[src/rtl/translation_lookaside_buffer_pkg.sv]
// Shared TLB types: page and entry layouts, INVTLB op codes and field widths.
package tlb_pkg;

  localparam int PPN_W      = 20;
  localparam int VPPN_W     = 19;
  localparam int TLB_ASID_W = 10;

  typedef struct packed {
    logic [PPN_W-1:0] ppn;
    logic [1:0]       plv;
    logic [1:0]       mat;
    logic             d;
    logic             v;
  } tlb_page_t;

  typedef struct packed {
    logic [VPPN_W-1:0]     vppn;
    logic                  ps4m;
    logic                  g;
    logic [TLB_ASID_W-1:0] asid;
    logic                  e;
    tlb_page_t             page0;
    tlb_page_t             page1;
  } tlb_entry_t;

  localparam logic [4:0] INV_ALL0       = 5'd0;
  localparam logic [4:0] INV_ALL1       = 5'd1;
  localparam logic [4:0] INV_G          = 5'd2;
  localparam logic [4:0] INV_NG         = 5'd3;
  localparam logic [4:0] INV_NG_ASID    = 5'd4;
  localparam logic [4:0] INV_NG_ASID_VA = 5'd5;
  localparam logic [4:0] INV_GVA        = 5'd6;

endpackage

[src/rtl/translation_lookaside_buffer_match.sv]
// Per-entry tag compare: VA match (page-size aware) and ASID equality vectors.
module tlb_match
  import tlb_pkg::*;
#(
  parameter int TLB_ENTRIES = 16
) (
  input  logic [TLB_ENTRIES-1:0][VPPN_W-1:0]     vppn_i,
  input  logic [TLB_ENTRIES-1:0]                 ps4m_i,
  input  logic [TLB_ENTRIES-1:0][TLB_ASID_W-1:0] asid_i,
  input  logic [VPPN_W-1:0]                      key_vppn_i,
  input  logic [TLB_ASID_W-1:0]                  key_asid_i,
  output logic [TLB_ENTRIES-1:0]                 va_hit_o,
  output logic [TLB_ENTRIES-1:0]                 asid_hit_o
);

  always_comb begin
    va_hit_o   = '0;
    asid_hit_o = '0;
    for (int i = 0; i < TLB_ENTRIES; i++) begin
      // 4 MB pages only compare the upper ten VPPN bits
      va_hit_o[i]   = ps4m_i[i] ? (vppn_i[i][VPPN_W-1:9] == key_vppn_i[VPPN_W-1:9])
                                : (vppn_i[i] == key_vppn_i);
      asid_hit_o[i] = (asid_i[i] == key_asid_i);
    end
  end

endmodule

[src/rtl/translation_lookaside_buffer.sv]
// Fully-associative TLB: registered single-port lookup, entry write/read and INVTLB.
module translation_lookaside_buffer
  import tlb_pkg::*;
#(
  parameter int TLB_ENTRIES = 16,
  parameter int ASID_W      = TLB_ASID_W,
  localparam int IDX_W      = $clog2(TLB_ENTRIES)
) (
  input  logic              clk,
  input  logic              rst_n,
  input  logic              s_valid,
  input  logic [31:0]       s_vaddr,
  input  logic [ASID_W-1:0] s_asid,
  input  logic              stall,
  output logic              r_valid,
  output logic              r_found,
  output logic [IDX_W-1:0]  r_index,
  output tlb_page_t         r_page,
  output logic              r_ps4m,
  input  logic              w_en,
  input  logic [IDX_W-1:0]  w_index,
  input  tlb_entry_t        w_entry,
  input  logic [IDX_W-1:0]  rd_index,
  output tlb_entry_t        rd_entry,
  input  logic              inv_en,
  input  logic [4:0]        inv_op,
  input  logic [ASID_W-1:0] inv_asid,
  input  logic [31:0]       inv_vaddr,
  output logic              inv_illegal
);

  tlb_entry_t [TLB_ENTRIES-1:0] entries_q, entries_d;
  tlb_entry_t                   rd_entry_q;

  logic             r_valid_q, r_found_q, r_ps4m_q;
  logic [IDX_W-1:0] r_index_q;
  tlb_page_t        r_page_q;

  logic [TLB_ENTRIES-1:0][VPPN_W-1:0]     tag_vppn;
  logic [TLB_ENTRIES-1:0][TLB_ASID_W-1:0] tag_asid;
  logic [TLB_ENTRIES-1:0]                 tag_ps4m, tag_g, tag_e;

  always_comb begin
    tag_vppn = '0;
    tag_asid = '0;
    tag_ps4m = '0;
    tag_g    = '0;
    tag_e    = '0;
    for (int i = 0; i < TLB_ENTRIES; i++) begin
      tag_vppn[i] = entries_q[i].vppn;
      tag_asid[i] = entries_q[i].asid;
      tag_ps4m[i] = entries_q[i].ps4m;
      tag_g[i]    = entries_q[i].g;
      tag_e[i]    = entries_q[i].e;
    end
  end

  logic [TLB_ENTRIES-1:0] lk_va_hit, lk_asid_hit, lk_hit;
  logic [TLB_ENTRIES-1:0] inv_va_hit, inv_asid_hit, inv_clr;

  tlb_match #(.TLB_ENTRIES(TLB_ENTRIES)) u_lookup_match (
    .vppn_i    (tag_vppn),
    .ps4m_i    (tag_ps4m),
    .asid_i    (tag_asid),
    .key_vppn_i(s_vaddr[31:13]),
    .key_asid_i(s_asid),
    .va_hit_o  (lk_va_hit),
    .asid_hit_o(lk_asid_hit)
  );

  tlb_match #(.TLB_ENTRIES(TLB_ENTRIES)) u_inv_match (
    .vppn_i    (tag_vppn),
    .ps4m_i    (tag_ps4m),
    .asid_i    (tag_asid),
    .key_vppn_i(inv_vaddr[31:13]),
    .key_asid_i(inv_asid),
    .va_hit_o  (inv_va_hit),
    .asid_hit_o(inv_asid_hit)
  );

  assign lk_hit = tag_e & (tag_g | lk_asid_hit) & lk_va_hit;

  // Lowest index wins when several entries overlap
  logic             lk_any;
  logic [IDX_W-1:0] hit_idx;
  always_comb begin
    lk_any  = 1'b0;
    hit_idx = '0;
    for (int i = TLB_ENTRIES - 1; i >= 0; i--) begin
      if (lk_hit[i]) begin
        lk_any  = 1'b1;
        hit_idx = IDX_W'(i);
      end
    end
  end

  tlb_entry_t hit_entry;
  logic       hit_odd;
  tlb_page_t  hit_page;
  assign hit_entry = entries_q[hit_idx];
  assign hit_odd   = hit_entry.ps4m ? s_vaddr[21] : s_vaddr[12];
  assign hit_page  = hit_odd ? hit_entry.page1 : hit_entry.page0;

  assign inv_illegal = inv_en && (inv_op > INV_GVA);

  always_comb begin
    inv_clr = '0;
    if (inv_en) begin
      case (inv_op)
        INV_ALL0, INV_ALL1: inv_clr = '1;
        INV_G:              inv_clr = tag_g;
        INV_NG:             inv_clr = ~tag_g;
        INV_NG_ASID:        inv_clr = ~tag_g & inv_asid_hit;
        INV_NG_ASID_VA:     inv_clr = ~tag_g & inv_asid_hit & inv_va_hit;
        INV_GVA:            inv_clr = (tag_g | inv_asid_hit) & inv_va_hit;
        default:            inv_clr = '0;
      endcase
    end
  end

  // Invalidate first so a same-cycle write always lands intact
  always_comb begin
    entries_d = entries_q;
    for (int i = 0; i < TLB_ENTRIES; i++) begin
      if (inv_clr[i]) entries_d[i].e = 1'b0;
    end
    if (w_en) entries_d[w_index] = w_entry;
  end

  always_ff @(posedge clk or negedge rst_n) begin
    if (!rst_n) begin
      entries_q  <= '0;
      rd_entry_q <= '0;
      r_valid_q  <= 1'b0;
      r_found_q  <= 1'b0;
      r_index_q  <= '0;
      r_page_q   <= '0;
      r_ps4m_q   <= 1'b0;
    end else begin
      entries_q  <= entries_d;
      rd_entry_q <= entries_q[rd_index];
      if (!stall) begin
        r_valid_q <= s_valid;
        r_found_q <= s_valid && lk_any;
        r_index_q <= (s_valid && lk_any) ? hit_idx : '0;
        r_page_q  <= (s_valid && lk_any) ? hit_page : '0;
        r_ps4m_q  <= s_valid && lk_any && hit_entry.ps4m;
      end
    end
  end

  logic unused_vaddr_bits;
  assign unused_vaddr_bits = ^{s_vaddr[11:0], inv_vaddr[12:0]};

  assign r_valid  = r_valid_q;
  assign r_found  = r_found_q;
  assign r_index  = r_index_q;
  assign r_page   = r_page_q;
  assign r_ps4m   = r_ps4m_q;
  assign rd_entry = rd_entry_q;

endmodule

[config.mk]
export PLATFORM = asap7
export DESIGN_NAME = translation_lookaside_buffer
export DESIGN_NICKNAME = d
export VERILOG_FILES = /design/src/rtl/translation_lookaside_buffer_pkg.sv /design/src/rtl/translation_lookaside_buffer_match.sv /design/src/rtl/translation_lookaside_buffer.sv
export SDC_FILE = /design/constraint.sdc
export NUM_CORES = 2
export LEC_CHECK = 0
export ABC_AREA = 1
export BUFFER_PORTS_ARGS = -buffer_cell BUFx3_ASAP7_75t_R
export CORE_MARGIN = 1
export CORE_UTILIZATION = 60
export CORNER = BC
export CTS_BUF_LIST = BUFx8_ASAP7_75t_R BUFx16f_ASAP7_75t_R
export CTS_CLUSTER_SIZE = 30
export DETAILED_ROUTE_END_ITERATION = 12
export PLACE_DENSITY = 0.89
export SLEW_MARGIN = 0
export SYNTH_ARGS = -nofsm -noshare
export SYNTH_HDL_FRONTEND = slang
export SYNTH_SLANG_ARGS = --single-unit
[constraint.sdc]
# times in ps, capacitances in fF
create_clock -name clk -period 550 [get_ports clk]
set_clock_uncertainty 10 [all_clocks]
set_input_delay 55 -clock clk [delete_from_list [all_inputs] [get_ports clk]]
set_output_delay 55 -clock clk [all_outputs]
set_load 1 [all_outputs]
==> results by group <==
Final layout
  • Fin cells: 14117
  • Final instance area: 1660 µm²
  • Antenna cells: 0
  • Post-layout util: 65.0%
  • Area growth syn-to-layout: 7.90%
  • Nets@finish: 13676
  • Fraction of layout instances using a drive strength above 1: 22.5%

STA
  • TNS Setup: 0 ps
  • Tightest Pin Transition: 350 ps
  • Slew headroom: -9.29%
  • RSZ-0062 raised after global routing: no
  • Tcrit/Tclk final: 97.9%
  • Fin crit period: 538 ps
  • Final Max Slew Viols: 41
  • Final setup fails: 0
  • Final hold vios: 0
  • Fmax: 1.86 GHz

Routing
  • Wire per inst: 3.28 µm
  • Detail Route Antenna Nets: 0
  • Drc violations: 0
  • Initial DRC count: 3934
  • Pre-antenna DRT Iters: 6
  • Vias: 123969
  • Vias/cell: 8.78
  • Drt total wl: 46.3 mm

Power and ir drop
  • Leak: 890 nW
  • Max VDD drop: 4.56 mV
  • Total chip power: 13.6 mW
  • PwrDens: 8210 nW/µm²

Floorplan
  • Row Count: 187
  • Starting Density: 60.2%
  • DIE HEIGHT: 52.6 µm
  • Boundary Pins: 305
  • Die ar.: 2770 µm²
  • Die width: 52.6 µm
  • CORE AREA: 2550 µm²

Run
  • Max-cap violation count: 0

Worst setup path
  • Data required time of the critical path: 605 ps
  • FF-to-FF Start: entries_q[1148]
  • Reg2Reg Depth: 25
  • Crit start category: flop
  • CP max FO: 19
  • Reg2Reg Setup Slack: 12 ps
  • WP data arrival: 593 ps
  • Reg-to-reg endpoint: r_page[7]
  • WS Path Type: reg2reg
  • CP endpoint kind: flop

CTS
  • Clock H-tree levels: 3
  • Clock tree sinks: 1461
  • Clk root buf: BUFx16f
  • CTS tree: done
  • Reg clk slew, reported paths: 14 ps
  • Post_cts resized: 0
  • Postcts setup bufs: 0
  • Total CTS buffers: 80
  • Clk Latency, worst-skew pair: 87 ps
  • Clk buf depth: 3
  • Hold buffers post-CTS: 286

Global routing
  • Vias in the first global route: 105778
  • Gr usage total: 19.3%
  • Global-route wire length before repair: 65.7 mm
  • Congestion Overflow GR: 0
  • Largest net degree at the start of global routing: 113

Logic synthesis
  • Mapped Area: 1540 µm²
  • Library cells used by synthesis: 47
  • Async SR Flop Fraction: 100%
  • Synth Instances: 12057
  • Syn avg cell area: 0.128 µm²
  • Synth warn: 1
  • Seq/Total Area, Yosys: 36.0%
  • Flops & latches, synth: 1461
  • Most used flip-flop cell after synthesis: DFFASRHQNx1

Placement
  • Cell Area, Placed: 1600 µm²
  • # placed instances: 13683
  • Final GP Congestion: 0.692
  • Number of port buffers: 279
  • Dpl hpwl: 31.4 mm

Outcome
  • Status: finished, violations left
  • Failing checks: max-slew violations

Hold path
  • Min-delay worst type: in2async
registers in the layout (all words and copies together), names as in the netlist:
signal     flops
entries_q   1344
rd_entry      84
r_page        26
r_index        4
r_found        1
r_ps4m         1
r_valid        1
synth_stat cells, types with 49 or more instances:
| master | instances | area (µm²) |
|---|---|---|
| AO21x1 | 2290 | 200 |
| OA211x2 | 56 | 6.53 |
| AND3x1 | 272 | 23.8 |
| AND5x1 | 110 | 12.8 |
| XNOR2x2 | 244 | 39.1 |
| XOR2x2 | 387 | 62.1 |
| NOR2x1 | 1111 | 97.2 |
| OAI21x1 | 262 | 30.6 |
| NAND2x1 | 1437 | 126 |
| INVx1 | 1118 | 48.9 |
| AO22x1 | 187 | 24.5 |
| OA21x2 | 1088 | 111 |
| DFFASRHQNx1 | 1461 | 554 |
| AND4x1 | 106 | 10.8 |
| AO221x1 | 132 | 19.2 |
| AOI21x1 | 234 | 27.3 |
| NAND3x1 | 49 | 7.86 |
| OR5x1 | 56 | 6.53 |
| BUFx2 | 913 | 66.6 |
| AND2x2 | 185 | 16.2 |
| OR4x1 | 62 | 6.33 |
where the power goes:
part           total (mW)  switching, mW  internal [mW]
clock                3.09           1.58           1.51
combinational        5.02           2.34           2.68
sequential           5.51          0.972           4.54
metrics by stage:
step / hold WS, ps / worst slack [ps]
global route: 11.0 / 10.7
floorplan: 28.1 / 101
detailed placement: 37.0 / 20.5
CTS: 0.219 / 34.4
global placement: 36.4 / 22.4
finish: 13.0 / 11.7
cells in the final DEF (no fill, tap or decap), types with 15 or more instances in the layout:
master	n
XNOR2x2	244
AND3x1	272
NAND3x1	49
INVx1	1124
BUFx2	286
AND2x2	185
DFFASRHQNx1	1461
AO221x1	132
OR5x1	56
OAI21x1	262
AND4x1	106
NAND2x2	21
XOR2x2	387
AOI221x1	26
XOR2x1	28
OR4x1	62
NOR3x1	24
TIEHIx1	1461
AND5x1	110
NAND2x1	1420
OR2x2	15
BUFx16f	82
OA211x2	56
BUFx3	471
OA21x2	1088
BUFx6f	119
AOI22x1	25
NOR2x1	1111
AO32x1	32
AO21x1	2290
AO22x1	187
INVx2	21
AOI21x1	234
cell type report:
| type | instances | area [µm²] |
|---|---|---|
| Fill cell | 12721 | 895 |
| Clock buffer | 93 | 28.1 |
| Timing Repair Buffer | 884 | 82.0 |
| Sequential cell | 1461 | 554 |
| Tie cell | 1461 | 63.9 |
| Inverter | 1131 | 49.9 |
| Clock inverter | 54 | 6.02 |
| Multi-Input combinational cell | 8470 | 859 |
| Tap cell | 563 | 16.4 |
worst max path at each step:
stage,from,to,cells past startpoint
2_1_floorplan,s_vaddr[21],r_page[17],21
3_3_place_gp,s_vaddr[22],r_page[7],20
3_5_place_dp,s_asid[2],r_page[8],20
4_1_cts,entries_q[1148],r_page[1],26
5_1_grt,entries_q[1148],r_page[6],25
6_report,entries_q[1148],r_page[7],25
routing by layer:
metal | vias up | part of all wire [%] | global-route usage [%] | routed length, µm
M7 | - | 0.063 | 0.103 | 29
M6 | 8 | 0.33 | 0.222 | 154
M5 | 121 | 4.7 | 5.52 | 2150
M4 | 1642 | 23 | 9.24 | 10700
M3 | 14885 | 47 | 38.3 | 21800
M2 | 65605 | 25 | 41.9 | 11400
M1 | 41708 | - | - | -
cells by family after synthesis:
kind of cell	after synthesis	synth area share (%)
flops	1461	36.0
buf+inv	2125	8.18
xor+xnor	661	6.92
simple gates	3442	20.4
other cells	1	0.00284
compound gates	4367	28.5
critical path, stage by stage (launching register included):
cell and delay, ps:
DFFASRHQNx1 57, XOR2x2 28, NAND2x1 10, NOR2x1 14
NAND2x1 16, OAI21x1 26, INVx1 19, NOR2x1 16
AOI21x1 13, OAI21x1 10, AOI21x1 12, OAI21x1 12
AOI21x1 15, OAI21x1 10, AOI21x1 26, NOR2x2 20
BUFx6f 22, BUFx6f 20, BUFx3 31, AOI21x1 14
OAI21x1 12, AOI21x1 11, NOR2x1 12, AOI22x1 20
AOI21x1 13, OAI21x1 13
No activity file was read; power rests on OpenSTA's default activity.
